File: src/rtl/rps_match_ctrl.sv
// Match sequencer for the rock-paper-scissors round engine: move handshake, result capture, scoring, best-of-N.
// Optional move-wait forfeit is built when RPS_MATCH_TIMEOUT_EN is defined.
module rps_match_ctrl #(
  parameter int unsigned ROUNDS_TO_WIN  = 2,
  parameter int unsigned MAX_ROUNDS     = 15,
  parameter int unsigned ROUND_LAT      = 2,
  parameter int unsigned TIMEOUT_CYCLES = 255
) (
  input  logic       clk,
  input  logic       reset,
  input  logic       start,
  input  logic       move_valid,
  input  logic [1:0] move,
  output logic       move_ready,
  output logic [1:0] eng_move,
  input  logic [1:0] eng_win,
  output logic       bad_move,
  output logic       round_done,
  output logic [1:0] round_result,
  output logic [3:0] user_score,
  output logic [3:0] cpu_score,
  output logic [4:0] round_count,
  output logic       match_done,
  output logic [1:0] match_winner
);

  localparam int unsigned SCORE_W = 4;
  localparam int unsigned CNT_W   = 5;
  localparam int unsigned LAT_W   = 3;

  typedef enum logic [2:0] {IDLE, WAIT_MOVE, WAIT_RES, SCORE, DONE} state_t;

  state_t               state, state_nxt;
  logic [1:0]           eng_move_nxt, round_result_nxt, match_winner_nxt;
  logic                 bad_move_nxt, round_done_nxt, match_done_nxt;
  logic [SCORE_W-1:0]   user_score_nxt, cpu_score_nxt, user_inc, cpu_inc;
  logic [CNT_W-1:0]     round_count_nxt, round_inc;
  logic [LAT_W-1:0]     lat_cnt, lat_cnt_nxt;

`ifdef RPS_MATCH_TIMEOUT_EN
  localparam int unsigned WAIT_W = 8;
  logic [WAIT_W-1:0]    wait_cnt, wait_cnt_nxt;
`else
  logic                 unused_cfg;
  assign unused_cfg = (TIMEOUT_CYCLES == 0);
`endif

  assign move_ready = (state == WAIT_MOVE);

  // Saturating post-increment values used by the termination check.
  assign user_inc  = (round_result == 2'b00 && user_score != '1) ? user_score + SCORE_W'(1) : user_score;
  assign cpu_inc   = (round_result == 2'b11 && cpu_score != '1) ? cpu_score + SCORE_W'(1) : cpu_score;
  assign round_inc = (round_count != '1) ? round_count + CNT_W'(1) : round_count;

  always_comb begin
    state_nxt        = state;
    eng_move_nxt     = eng_move;
    round_result_nxt = round_result;
    match_winner_nxt = match_winner;
    user_score_nxt   = user_score;
    cpu_score_nxt    = cpu_score;
    round_count_nxt  = round_count;
    match_done_nxt   = match_done;
    lat_cnt_nxt      = lat_cnt;
    bad_move_nxt     = 1'b0;
    round_done_nxt   = 1'b0;
`ifdef RPS_MATCH_TIMEOUT_EN
    wait_cnt_nxt     = '0;
`endif
    unique case (state)
      IDLE, DONE: begin
        if (start) begin
          user_score_nxt   = '0;
          cpu_score_nxt    = '0;
          round_count_nxt  = '0;
          lat_cnt_nxt      = '0;
          match_winner_nxt = 2'b01;
          match_done_nxt   = 1'b0;
          state_nxt        = WAIT_MOVE;
        end
      end
      WAIT_MOVE: begin
`ifdef RPS_MATCH_TIMEOUT_EN
        wait_cnt_nxt = wait_cnt + WAIT_W'(1);
`endif
        if (move_valid) begin
`ifdef RPS_MATCH_TIMEOUT_EN
          wait_cnt_nxt = '0;
`endif
          if (move == 2'b10) begin
            bad_move_nxt = 1'b1;
          end else begin
            eng_move_nxt = move;
            lat_cnt_nxt  = LAT_W'(ROUND_LAT);
            state_nxt    = WAIT_RES;
          end
        end
`ifdef RPS_MATCH_TIMEOUT_EN
        else if (wait_cnt == WAIT_W'(TIMEOUT_CYCLES - 1)) begin
          // Forfeit: the computer takes the round.
          round_result_nxt = 2'b11;
          state_nxt        = SCORE;
        end
`endif
      end
      WAIT_RES: begin
        lat_cnt_nxt = lat_cnt - LAT_W'(1);
        if (lat_cnt == LAT_W'(1)) begin
          round_result_nxt = (eng_win == 2'b10) ? 2'b01 : eng_win;
          state_nxt        = SCORE;
        end
      end
      SCORE: begin
        user_score_nxt  = user_inc;
        cpu_score_nxt   = cpu_inc;
        round_count_nxt = round_inc;
        round_done_nxt  = 1'b1;
        state_nxt       = WAIT_MOVE;
        if (user_inc == SCORE_W'(ROUNDS_TO_WIN)) begin
          match_winner_nxt = 2'b00;
          state_nxt        = DONE;
        end else if (cpu_inc == SCORE_W'(ROUNDS_TO_WIN)) begin
          match_winner_nxt = 2'b11;
          state_nxt        = DONE;
        end else if (round_inc == CNT_W'(MAX_ROUNDS)) begin
          match_winner_nxt = (user_inc > cpu_inc) ? 2'b00 :
                             (cpu_inc > user_inc) ? 2'b11 : 2'b01;
          state_nxt        = DONE;
        end
        match_done_nxt = (state_nxt == DONE);
      end
      default: state_nxt = IDLE;
    endcase
  end

  // State and registered outputs.
  always_ff @(posedge clk or negedge reset) begin
    if (!reset) begin
      state        <= IDLE;
      eng_move     <= '0;
      bad_move     <= 1'b0;
      round_done   <= 1'b0;
      round_result <= 2'b01;
      user_score   <= '0;
      cpu_score    <= '0;
      round_count  <= '0;
      match_done   <= 1'b0;
      match_winner <= 2'b01;
      lat_cnt      <= '0;
`ifdef RPS_MATCH_TIMEOUT_EN
      wait_cnt     <= '0;
`endif
    end else begin
      state        <= state_nxt;
      eng_move     <= eng_move_nxt;
      bad_move     <= bad_move_nxt;
      round_done   <= round_done_nxt;
      round_result <= round_result_nxt;
      user_score   <= user_score_nxt;
      cpu_score    <= cpu_score_nxt;
      round_count  <= round_count_nxt;
      match_done   <= match_done_nxt;
      match_winner <= match_winner_nxt;
      lat_cnt      <= lat_cnt_nxt;
`ifdef RPS_MATCH_TIMEOUT_EN
      wait_cnt     <= wait_cnt_nxt;
`endif
    end
  end

endmodule
File: config.mk
export PLATFORM = ihp-sg13g2
export DESIGN_NAME = rps_match_ctrl
export DESIGN_NICKNAME = d
export VERILOG_FILES = /design/src/rtl/rps_match_ctrl.sv
export SDC_FILE = /design/constraint.sdc
export NUM_CORES = 1
export LEC_CHECK = 0
export ABC_CLOCK_PERIOD_IN_PS = 1230
export BUFFER_PORTS_ARGS = -buffer_cell sg13g2_buf_2
export CAP_MARGIN = 20
export CORE_UTILIZATION = 26
export CTS_CLUSTER_DIAMETER = 30
export DETAILED_ROUTE_END_ITERATION = 7
export PLACE_DENSITY_LB_ADDON = 0.1
export SYNTH_ARGS = -nofsm -noshare
export SYNTH_HDL_FRONTEND = slang
export SYNTH_SLANG_ARGS = --single-unit
File: constraint.sdc
create_clock -name clk -period 1.23 [get_ports clk]
set_input_delay 0.246 -clock clk [delete_from_list [all_inputs] [get_ports clk]]
set_output_delay 0.246 -clock clk [all_outputs]
set_load 0.01 [all_outputs]
# Yosys cells after proc, flatten, opt, wreduce, memory -nomap -nowiden
# Index checks and enable logic that the tools add are counted.
[totals]
wordCells = 84
ff_bits = 28
in_bits = 8
[op_classes]
mux = 33
bitwise = 1
n_lt_le_gt_ge = 2
addsub = 4
eq_ne = 20
n_reduce_logical = 13
[ops]
columns = ["op", "count"]
rows = [
  ["$mux W3", 9],
  ["$pmux W4 S2", 2],
  ["$mux W2", 7],
  ["$mux W4", 3],
  ["$ne A4 B4 Y1 const B", 3],
  ["$pmux W3 S4", 1],
  ["$mux W5", 2],
  ["$pmux W5 S2", 1],
  ["$pmux W3 S3", 1],
  ["$add A4 B1 Y4 const B", 2],
  ["$eq A4 B2 Y1 const B", 2],
  ["$gt A4 B4 Y1", 2],
  ["$ne A2 B2 Y1 const B", 4],
  ["$reduce_and A4 Y1", 2],
  ["$eq A2 B2 Y1 const B", 3],
  ["$eq A3 B1 Y1 const B", 2],
  ["$eq A3 B2 Y1 const B", 2],
  ["$eq A3 B3 Y1 const B", 2],
  ["$reduce_and A3 Y1", 2],
  ["$add A5 B1 Y5 const B", 1],
  ["$eq A5 B4 Y1 const B", 1],
  ["$mux W1", 5],
  ["$ne A5 B5 Y1 const B", 1],
  ["$pmux W2 S2", 1],
  ["other kinds (10)", 12],
]

# Longest topological paths before layout
# Gate-level depths: netlist (run 1).
[depth]
depth_word = 10
depth_mapped = 9
ltp_nobuf = 7

# Worst setup path after synthesis (run 1)
# No wires, ideal clock.
[synth_path]
kind = "register to register"
from = "register round_result[1]"
to = "register match_winner[1]"
slack_ns = -0.007
n_path_buf = 0
synth_period_minus_slack_ns = 1.237
arrival_ns = 1.109
required_time_ns = 1.102
setup_time_ns = 0.128
stages_incl_launch_ff = 8
cell_sequence = "dfrbpq_1 nor2b_2 a21o_2 and4_1 o21ai_1 a221oi_1 o21ai_1 o21ai_1"
[synth_between]
elab_chain_cells = 10
[synth_rtl]
columns = ["item", "line", "text"]
rows = [
  ["from (decl)", "19", "output logic [1:0] round_result,"],
  ["from (signal assigned)", "158", "round_result <= round_result_nxt;"],
  ["$eq A2 B2 Y1 / $logic_not A2 Y1 (equally long branches)", "52, 51", ""],
  ["$logic_and A1 B1 Y1 (on tied branches)", "52, 51", ""],
  ["$mux W4 (on tied branches)", "52, 51", ""],
  ["$gt A4 B4 Y1", "127", "(cpu_inc > user_inc) ? 2'b11 : 2'b01;"],
  ["$mux W2", "127", ""],
  ["$mux W2", "126", "match_winner_nxt = (user_inc > cpu_inc) ? 2'b00 :"],
  ["$mux W2", "125", "end else if (round_inc == CNT_W'(MAX_ROUNDS)) begin"],
  ["$mux W2", "122", "end else if (cpu_inc == SCORE_W'(ROUNDS_TO_WIN)) begin"],
  ["$mux W2", "119", "if (user_inc == SCORE_W'(ROUNDS_TO_WIN)) begin"],
  ["$pmux W2 S2", "70", "unique case (state)"],
  ["to (signal assigned)", "163", "match_winner <= match_winner_nxt;"],
  ["to (decl)", "24", "output logic [1:0] match_winner"],
]
# Several ways; a longest one is shown, not always the timed one. The select of a mux whose other input is x is not followed.
# A chain may end at the register's enable or synchronous reset.

# Final worst setup path (run 1)
[layout_path]
from = "register round_result[1]"
to = "register match_winner[0]"
[layout_between]
elab_chain_cells = 9
[layout_rtl]
columns = ["item", "line"]
rows = [
  ["$eq A2 B2 Y1 / $logic_not A2 Y1 (equally long branches)", "52, 51"],
  ["$logic_and A1 B1 Y1 (on tied branches)", "52, 51"],
  ["$mux W4 (on tied branches)", "52, 51"],
  ["$gt A4 B4 Y1", "126"],
  ["$mux W2", "126"],
  ["$mux W2", "125"],
  ["$mux W2", "122"],
  ["$mux W2", "119"],
  ["$pmux W2 S2", "70"],
]
# Several ways; a longest one is shown, not always the timed one. The select of a mux whose other input is x is not followed.

==> results of run 1 <==
cells by family (layout without fill, tap and decap cells):
group | Yosys count | after routing
buffers and inverters | 22 | 106
DFF | 28 | 28
AOI/OAI and AO/OA | 53 | 53
and+or+nand+nor | 96 | 96
xor gates and xnor gates | 2 | 2
muxes | 3 | 3
worst paths after layout:
kind / to / slack (ps) / from / depth (start not counted)
worst min-delay path: round_result[1] / 220 / eng_win[0] / 3
max in group asynchronous: lat_cnt[1] / 730 / reset / 2
worst max-delay path: match_winner[0] / -20 / round_result[1] / 9
worst min register to register: eng_move[1] / 300 / eng_move[1] / 2
min in group asynchronous: round_count[1] / 290 / reset / 1
worst max register to register: match_winner[0] / -20 / round_result[1] / 9
worst register-to-register path: stages (launching register included):
cell      delay, ps
dfrbpq_2        200
buf_2            70
nor2b_2         120
buf_1           110
mux2_2          180
nor3_2           90
or3_1           160
nand2_2          80
o21ai_1          40
and2_1           90
power by group:
group	internal (uW)	switching (uW)
logic	568	651
clock network	178	202
registers	1580	114
state kept, by name (all words and copies together), names as in the netlist:
register and cells:
round_count 5, cpu_score 4, user_score 4, lat_cnt 3, state 3, eng_move 2, match_winner 2, round_result 2
bad_move 1, match_done 1, round_done 1
per-layer routing:
| metal | wire [um] | vias up |
|---|---|---|
| Metal1 | - | 903 |
| Metal2 | 3544 | 669 |
| Metal3 | 2783 | 6 |
| Metal4 | 19 | 0 |
| Metal5 | 0 | - |
placed cells by master, fill, tap and decap left out:
cell type / synthesis / final
a21oi_1: 17 / 17
or3_1: 2 / 2
inv_2: 1 / 2
nand3b_1: 2 / 2
nand4_1: 3 / 3
xor2_1: 1 / 1
a21o_1: 5 / 5
dfrbpq_2: 0 / 3
mux2_1: 2 / 2
a22oi_1: 2 / 2
dfrbpq_1: 28 / 25
a221oi_1: 4 / 4
a21o_2: 2 / 2
xnor2_1: 1 / 1
and2_2: 0 / 1
and2_1: 10 / 9
nor2b_2: 2 / 2
nand2_1: 15 / 14
nor2_2: 1 / 2
nand2b_1: 8 / 8
buf_4: 3 / 5
o21ai_1: 23 / 23
and4_1: 3 / 3
nor2_1: 20 / 19
nor3_1: 10 / 7
or2_1: 2 / 2
inv_1: 12 / 11
nand3_1: 12 / 12
buf_2: 1 / 42
mux2_2: 1 / 1
buf_1: 4 / 46
nor3_2: 0 / 3
nor2b_1: 2 / 2
nand2_2: 2 / 3
and3_1: 2 / 2
through the flow:
stage | setup slack (ps) | util [%] | cells | area, um2
after floorplan | 27.02 | - | 204 | 3035
after global placement | -87.50 | 31.19 | 271 | 3549
after detailed placement | -63.71 | 31.19 | 271 | 3549
after CTS | -54.12 | 32.41 | 282 | 3689
after global routing | -132.4 | 32.99 | 288 | 3754
final | -19.08 | 32.99 | 288 | 3754
final cells by class:
cell class,count,area (um2),share of cell area (%)
clock buffer,8,94.35,2.513
timing repair buffer,85,693.1,18.46
sequential,28,1377,36.68
inverter,13,74.39,1.982
multi-input combinational,154,1515,40.36
what timing repair did:
action	in CTS	in global routing
endpoints found under the setup margin	6	6
gates resized for setup	6	7
endpoints found under the hold margin	0	0
setup buffers	3	6
pin swaps	8	11
==> results.md, run 1 <==
* HP Class: input port to register
* XOR/XNOR share of the synthesized area at 0.9570%
* Synth area leaders: dfrbpq_1, o21ai_1, a21oi_1
* Peak supply drop at 5.539 mV
* Mean Syn Cell Area at 14.87 um2
* Largest family of logic cells by synthesized area: simple AND/OR/NAND/NOR gates
* Post-synthesis compound-gate area fraction at 17.64%
* GPL Wtd Cong at 0.4645
* Metal2 Usage GRT at 11.24%
* DRT Pass-1 Iters at 4
* Fmax at 800.6 MHz
* Routed wire length at 6347 um
* Largest net degree at the start of global routing at 9
* Clock transition at the registers of the reported paths at 50 ps
* Mux share of post-synthesis cell area at 1.854%
* Fin. Hold Viols at 0
* Final min period at 1249 ps
* IO Count at 31
* Antenna violations before repair at 0
* RSZ-0062 raised after global routing: yes
* # setup viols final at 5
* Cell with the most instances after synthesis: dfrbpq_1
* Period utilization at 101.6%
* Synth warn at 1
* Avg WL per Cell at 22.04 um
* Pwr/cell area at 878.4 mW/mm2
* Share of cells above drive strength 1 at 22.92%
* Inserted Clock Buffers at 5
* Top Usage Layer GRT: Metal2
* Synth-to-layout area growth at 23.74%
* Setup ws final at -19.08 ps
* H-Tree Depth at 2
* Outcome: finished with violations
* Initial DRC Count at 62
* Kind of cell adding the most delay to the critical path: simple AND/OR/NAND/NOR gates
* Worst Path Buf+Inv at 2
* NumNets Final at 295
* Main synth FF type: dfrbpq_1
* Buffers on Ports at 30
* Tap cells at 0
* Post-synth net total at 212
* GRT Metal4 Usage at 0%
* Metal3 usage in global routing at 6.928%
* Total negative setup slack at -73.99 ps
* CTS tree: built
* First-pass GRT wire length at 10190 um
* Worst setup EP type: register
* Initial core utilization at 26.66%
* Core area at 0.01138 mm2
* WP data required at 1320 ps
* Post-synth top cells: dfrbpq_1, o21ai_1, nor2_1
* Worst slew margin at 93.03%
* # DRC at 0
* Worst hold margin at 223.1 ps
* Clock Sinks at 28
* ANT cells at 0
* Die area at 0.02045 mm2
* Post-synthesis sequential area ratio at 45.22%
* Clk Latency, worst-skew pair at 200 ps
* Design Power at 3297 uW
* Crit path launch type: register
* Crit Path Class: register to register
* Failing checks: setup timing
* Slowest stage delay, CP at 200 ps
* Max Buffers Root-to-Sink at 2
* Total grt overflow at 0
* Simple-gate share of the synthesized area at 28.47%
* Synth Instances at 204
* #FFs+latches synth at 28
* Cts hold-fix bufs at 0
* DR vias at 1578
* Leakage at 0.4843 uW
* Fillers at 799
* Vias per cell at 5.479
* Max-Cap Viols at 0
* Crit-path slowest cell: dfrbpq_2
* Max-fanout violation count at 0
* Final Skew at 4.070 ps
* Final Max Slew Viols at 0
* Vias in the first global route at 1609
* Routed Antenna Nets at 0
* Die Wd at 143.0 um
* Post-Syn Area at 0.003034 mm2
* Worst slew pin tran at 174.9 ps
* Root buffer cell: buf_4
* Row cnt at 28
* Die Y at 143.0 um
* CP Cell Sequence: buf_2 > nor2b_2 > buf_1 > mux2_2 > nor3_2 > or3_1 > nand2_2 > o21ai_1 > and2_1
* Critical path peak fanout at 8
* Crit path DAT at 1340 ps
* Detailed Place HPWL at 5066 um
* Synth area leader: dfrbpq_1
* Total track usage at 4.420%
* Netlist cell types at 33
* Yosys top cell area share at 45.22%
Note: power is estimated with default switching activity, not from simulation.
==> run 2, diff against run 1 <==
--- a/config.mk
+++ b/config.mk
@@ -5,7 +5,7 @@
 export SDC_FILE = /design/constraint.sdc
 export NUM_CORES = 1
 export LEC_CHECK = 0
-export ABC_CLOCK_PERIOD_IN_PS = 1230
+export ABC_CLOCK_PERIOD_IN_PS = 1080
 export BUFFER_PORTS_ARGS = -buffer_cell sg13g2_buf_2
 export CAP_MARGIN = 20
 export CORE_UTILIZATION = 26
==> constraint.sdc (replaced) <==
create_clock -name clk -period 1.08 [get_ports clk]
set_input_delay 0.216 -clock clk [delete_from_list [all_inputs] [get_ports clk]]
set_output_delay 0.216 -clock clk [all_outputs]
set_load 0.01 [all_outputs]
==> results.md, run 2 (synthesized netlist as in run 1, its figures left out) <==
* Core area at 0.01138 mm2 (unchanged)
* Fin. Hold Viols at 0 (unchanged)
* Row cnt at 28 (unchanged)
* CP Cell Sequence: nor2b_2 > a21o_2 > and4_1 > o21ai_1 > a221oi_1 > o21ai_1 > o21ai_1
* Max-Cap Viols at 0 (unchanged)
* GPL Wtd Cong at 0.4509 (-2.9%)
* Hold depth at 2 (-1)
* Peak supply drop at 7.176 mV (+30%)
* Inserted Clock Buffers at 5 (unchanged)
* Final Max Slew Viols at 0 (unchanged)
* # DRC at 0 (unchanged)
* Max-fanout violation count at 0 (unchanged)
* Kind of cell adding the most delay to the critical path: compound AO/OA/AOI/OAI gates
* DR vias at 1615 (+2.3%)
* Detailed Place HPWL at 5282 um (+4.3%)
* Fmax at 798.4 MHz (-0.27%)
* Design Power at 3798 uW (+15%)
* Crit path DAT at 1330 ps (about the same)
* Antenna violations before repair at 0 (unchanged)
* Die Wd at 143.0 um (unchanged)
* IO Count at 31 (unchanged)
* Final Skew at 9.104 ps (+5.034 ps)
* Top Registers: round_count (5), cpu_score (4), user_score (4)
* Root buffer cell: buf_4
* Period utilization at 116.0% (+14 points)
* Worst slew pin tran at 268.2 ps (+93.33 ps)
* Crit-path slowest cell: dfrbpq_2
* Worst R2R Path Depth at 7 (-2)
* Total track usage at 4.564% (+0.14 points)
* Die Y at 143.0 um (unchanged)
* Crit Reg-Reg Endpoint: match_winner[1]
* Pwr/cell area at 995.0 mW/mm2 (+13%)
* Clock Sinks at 28 (unchanged)
* Worst Hold Launch: start
* RSZ-0062 raised after global routing: yes
* Worst setup EP type: register
* R2r setup slk at -170 ps (-150 ps)
* WP data required at 1160 ps (-160 ps)
* HP Class: input port to register
* Largest net degree at the start of global routing at 9 (unchanged)
* Routed wire length at 6519 um (+2.7%)
* Synth-to-layout area growth at 25.84%
* Vias per cell at 5.419 (-1.1%)
* Initial DRC Count at 54 (-13%)
* First-pass GRT wire length at 10580 um (+3.9%)
* Buffers on Ports at 30 (unchanged)
* Critical path peak fanout at 8 (unchanged)
* Vias in the first global route at 1728 (+7.4%)
* Highest-count cells in the layout ignoring fill and taps: buf_1, buf_2, dfrbpq_1
* Failing checks: setup timing
* Cts hold-fix bufs at 0 (unchanged)
* Total grt overflow at 0 (unchanged)
* Leakage at 0.4773 uW (-1.4%)
* Reg2reg start: round_result[0]
* Initial core utilization at 26.66% (unchanged)
* ANT cells at 0 (unchanged)
* Max reg flops at 5 (unchanged)
* Outcome: finished with violations
* Worst Hold End: user_score[2]
* Crit path launch type: register
* Final min period at 1252 ps (+3.363 ps)
* Clk Latency, worst-skew pair at 200 ps (about the same)
* Worst Path Buf+Inv at 0 (-2)
* Clock transition at the registers of the reported paths at 60 ps (about the same)
* Avg WL per Cell at 21.88 um (-0.74%)
* H-Tree Depth at 2 (unchanged)
* NumNets Final at 305 (+3.4%)
* Setup ws final at -172.4 ps (-153.4 ps)
* # setup viols final at 5 (unchanged)
* Max Buffers Root-to-Sink at 2 (unchanged)
* CTS tree: built
* Crit Path Class: register to register
* Tap cells at 0 (unchanged)
* Die area at 0.02045 mm2 (unchanged)
* Routed Antenna Nets at 0 (unchanged)
* Placed Area at 0.003643 mm2 (+2.7%)
* DRT Pass-1 Iters at 4 (unchanged)
* Slowest stage delay, CP at 200 ps (about the same)
* Worst slew margin at 89.30% (-3.7 points)
* Share of cells above drive strength 1 at 21.14% (-1.8 points)
* Biggest register: round_count
* CP dominant cell by count: o21ai_1
* Commonest non-fill, non-tap cell in the layout: buf_1
* Fin area at 0.003818 mm2 (+1.7%)
## run 2: changes by cell type in the layout (fill, tap and decap cells not counted), sizes merged
cell	previous run	this run
buf	93	103
## run 2: routing by layer
layer / global-route usage [%] / wire, um
Metal3: 6.998 / 2748
Metal5: 0 / 0
Metal4: 0 / 36
Metal2: 11.81 / 3733
## run 2: how the worst max path moves through the flow
stage                         start              end  slack [ps]  depth (start not counted)
finish              round_result[0]  match_winner[1]        -170                          7
global route        round_result[1]  match_winner[1]        -280                          7
CTS                 round_result[0]  match_winner[1]        -180                          7
detailed placement  round_result[0]  match_winner[1]        -170                          7
global placement    round_result[0]  match_winner[0]        -130                          7
floorplan           round_result[1]  match_winner[1]        -120                          7
## run 2: report_power, final
| group | switching [uW] | internal [uW] |
|---|---|---|
| Sequential | 94.5 | 1800 |
| Combinational | 792 | 669 |
| Clock | 240 | 203 |
| Total | 1130 | 2670 |
## run 2: layout make-up
| class | instances | area, um2 |
|---|---|---|
| sequential | 28 | 1375 |
| fill | 814 | 7562 |
| clock buffer | 8 | 94.35 |
| timing repair buffer | 95 | 765.7 |
| multi-input combinational | 154 | 1508 |
| inverter | 13 | 74.39 |
## run 2: metrics by stage
stage / setup WS [ps] / instances / hold slack (ps) / util [%] / setup TNS, ps
2_1_floorplan: -119.5 / 204 / 284.7 / - / -239.9
3_3_place_gp: -134.4 / 282 / 283.6 / 32.02 / -532.1
3_5_place_dp: -174.5 / 282 / 283.7 / 32.02 / -613.7
4_1_cts: -181.3 / 291 / 190.3 / 33.07 / -653.9
5_1_grt: -275.1 / 298 / 194.6 / 33.55 / -1164
6_report: -172.4 / 298 / 197.6 / 33.55 / -663.4
## run 2: timing repair
item	4_1_cts	5_1_grt
endpoints found under the setup margin	6	11
setup buffers	1	8
resized for setup	4	1
pin swaps	3	4
==> run 3, diff against run 2 <==
--- a/config.mk
+++ b/config.mk
@@ -11,7 +11,7 @@
 export CORE_UTILIZATION = 26
 export CTS_CLUSTER_DIAMETER = 30
 export DETAILED_ROUTE_END_ITERATION = 7
-export PLACE_DENSITY_LB_ADDON = 0.1
+export PLACE_DENSITY = 0.5
 export SYNTH_ARGS = -nofsm -noshare
 export SYNTH_HDL_FRONTEND = slang
 export SYNTH_SLANG_ARGS = --single-unit
==> results.md, run 3 (synthesized netlist as in run 1, its figures left out) <==
* Worst Path Buf+Inv at 2 (+2)
* Largest net degree at the start of global routing at 9 (unchanged)
* Worst slew margin at 90.16% (+0.85 points)
* Core area at 0.01138 mm2 (unchanged)
* Worst slew pin tran at 246.8 ps (-21.39 ps)
* CP Cell Sequence: buf_8 > nor2b_2 > buf_2 > nand3_1 > and4_1 > o21ai_1 > a221oi_1 > o21ai_1 > and2_1
* Setup ws final at -180.5 ps (-8.078 ps)
* Tap cells at 0 (unchanged)
* DR vias at 1671 (+3.5%)
* Commonest non-fill, non-tap cell in the layout: buf_1
* Clock Sinks at 28 (unchanged)
* Die Y at 143.0 um (unchanged)
* Period utilization at 116.7% (+0.75 points)
* Critical path peak fanout at 5 (-3)
* Max reg flops at 5 (unchanged)
* ANT cells at 0 (unchanged)
* Max Buffers Root-to-Sink at 2 (unchanged)
* Root buffer cell: buf_4
* # DRC at 0 (unchanged)
* Final min period at 1261 ps (+8.078 ps)
* Worst setup EP type: register
* Inserted Clock Buffers at 5 (unchanged)
* Die Wd at 143.0 um (unchanged)
* Avg WL per Cell at 20.81 um (-4.9%)
* RSZ-0062 raised after global routing: yes
* Max-Cap Viols at 0 (unchanged)
* Max-fanout violation count at 0 (unchanged)
* Cts hold-fix bufs at 0 (unchanged)
* H-Tree Depth at 2 (unchanged)
* Vias per cell at 5.479 (+1.1%)
* Share of cells above drive strength 1 at 19.67% (-1.5 points)
* Clk Latency, worst-skew pair at 200 ps (about the same)
* Fmax at 793.3 MHz (-0.64%)
* Total negative setup slack at -762.0 ps (-98.65 ps)
* Sw Ratio at 29.54% (-0.11 points)
* NetSw at 1138 uW (+1.0%)
* Die area at 0.02045 mm2 (unchanged)
* Sequential Power Share at 50.0% (about the same)
* Routed wire length at 6347 um (-2.6%)
* Outcome: finished with violations
* Total track usage at 4.420% (-0.14 points)
* Leakage at 0.4763 uW (-0.19%)
* Buffers on Ports at 30 (unchanged)
* Crit path launch type: register
* Antenna violations before repair at 0 (unchanged)
* Synth-to-layout area growth at 27.63%
* Initial DRC Count at 67 (+24%)
* Final Skew at 4.492 ps (-4.612 ps)
* NumNets Final at 313 (+2.6%)
* Kind of cell adding the most delay to the critical path: simple AND/OR/NAND/NOR gates
* Crit path DAT at 1350 ps (+20 ps)
* CTS tree: built
* Peak supply drop at 8.322 mV (+16%)
* Top Registers: round_count (5), cpu_score (4), user_score (4)
* Fin. Hold Viols at 0 (unchanged)
* Slowest stage delay, CP at 200 ps (about the same)
* DRT Pass-1 Iters at 6 (+2)
* Highest-count cells in the layout ignoring fill and taps: buf_1, buf_2, dfrbpq_1
* CP dominant cell by count: o21ai_1
* Logic pwr share at 38.8% (+0.3 points)
* WP data required at 1170 ps (about the same)
* Clock power frac at 11.2% (-0.5 points)
* Pwr/cell area at 994.6 mW/mm2 (about the same)
* HP Class: input port to register
* Detailed Place HPWL at 4929 um (-6.7%)
* Vias in the first global route at 1740 (+0.69%)
* Total grt overflow at 0 (unchanged)
* IO Count at 31 (unchanged)
* # setup viols final at 5 (unchanged)
* Row cnt at 28 (unchanged)
* Biggest register: round_count
* Routed Antenna Nets at 0 (unchanged)
* Failing checks: setup timing
* Crit-path slowest cell: dfrbpq_2
* GPL Wtd Cong at 0.4921 (+9.1%)
* Clock transition at the registers of the reported paths at 60 ps (about the same)
* Cell internal pwr at 2713 uW (+1.6%)
* Initial core utilization at 26.66% (unchanged)
* Crit Path Class: register to register
* Fin util at 34.02% (+0.48 points)
* First-pass GRT wire length at 10300 um (-2.7%)
* Final Max Slew Viols at 0 (unchanged)
-- run 3: layer usage --
| layer | part of all wire [%] | wire (um) | vias to the layer above | track usage, % |
|---|---|---|---|---|
| Metal1 | - | - | 930 | - |
| Metal5 | 0 | 0 | - | 0 |
| Metal4 | 0.20 | 13 | 0 | 0 |
| Metal2 | 55 | 3471 | 733 | 10.58 |
| Metal3 | 45 | 2861 | 8 | 7.438 |
-- run 3: stage by stage --
step,worst slack [ps],total power [uW],instance area (um2),instances,hold slack [ps]
2_1_floorplan,-119.5,2740,3045,204,284.7
4_1_cts,-176.0,3833,3819,300,187.0
6_report,-180.5,3851,3872,305,197.9
5_1_grt,-285.1,4115,3872,305,198.0
3_5_place_dp,-197.0,3344,3674,287,284.0
3_3_place_gp,-147.3,3345,3674,287,279.4
-- run 3: path summary, 6_finish.rpt --
kind,to,startpoint,slack (ps),depth (start not counted)
max in group asynchronous,cpu_score[1],reset,510,2
max,match_winner[0],round_result[0],-180,9
min reg2reg,match_winner[1],match_winner[1],290,2
min,user_score[2],start,200,2
max reg2reg,match_winner[0],round_result[0],-180,9
min in group asynchronous,lat_cnt[2],reset,270,1
-- run 3: repair_timing --
item                                   in CTS  in global routing
endpoints found under the hold margin       0                  0
setup endpoints to repair                   6                 11
resized for setup                           3                  2
pin swaps                                   7                  4
setup buffers                               6                  5
-- run 3: final cells by class --
| cell class | instances | area (um2) |
|---|---|---|
| Timing Repair Buffer | 103 | 834.6 |
| Clock buffer | 7 | 87.09 |
| Fill cell | 795 | 7508 |
| Multi-Input combinational cell | 154 | 1499 |
| Sequential cell | 28 | 1379 |
| Inverter | 13 | 72.58 |
-- run 3: power by group through the flow --
stage | clock [uW] | combinational (uW) | sequential [uW]
after global routing | 485 | 1680 | 1950
final | 431 | 1500 | 1930
after CTS | 448 | 1460 | 1920
after global placement | 0 | 1410 | 1940
after floorplan | 0 | 760 | 1980
after detailed placement | 0 | 1400 | 1940
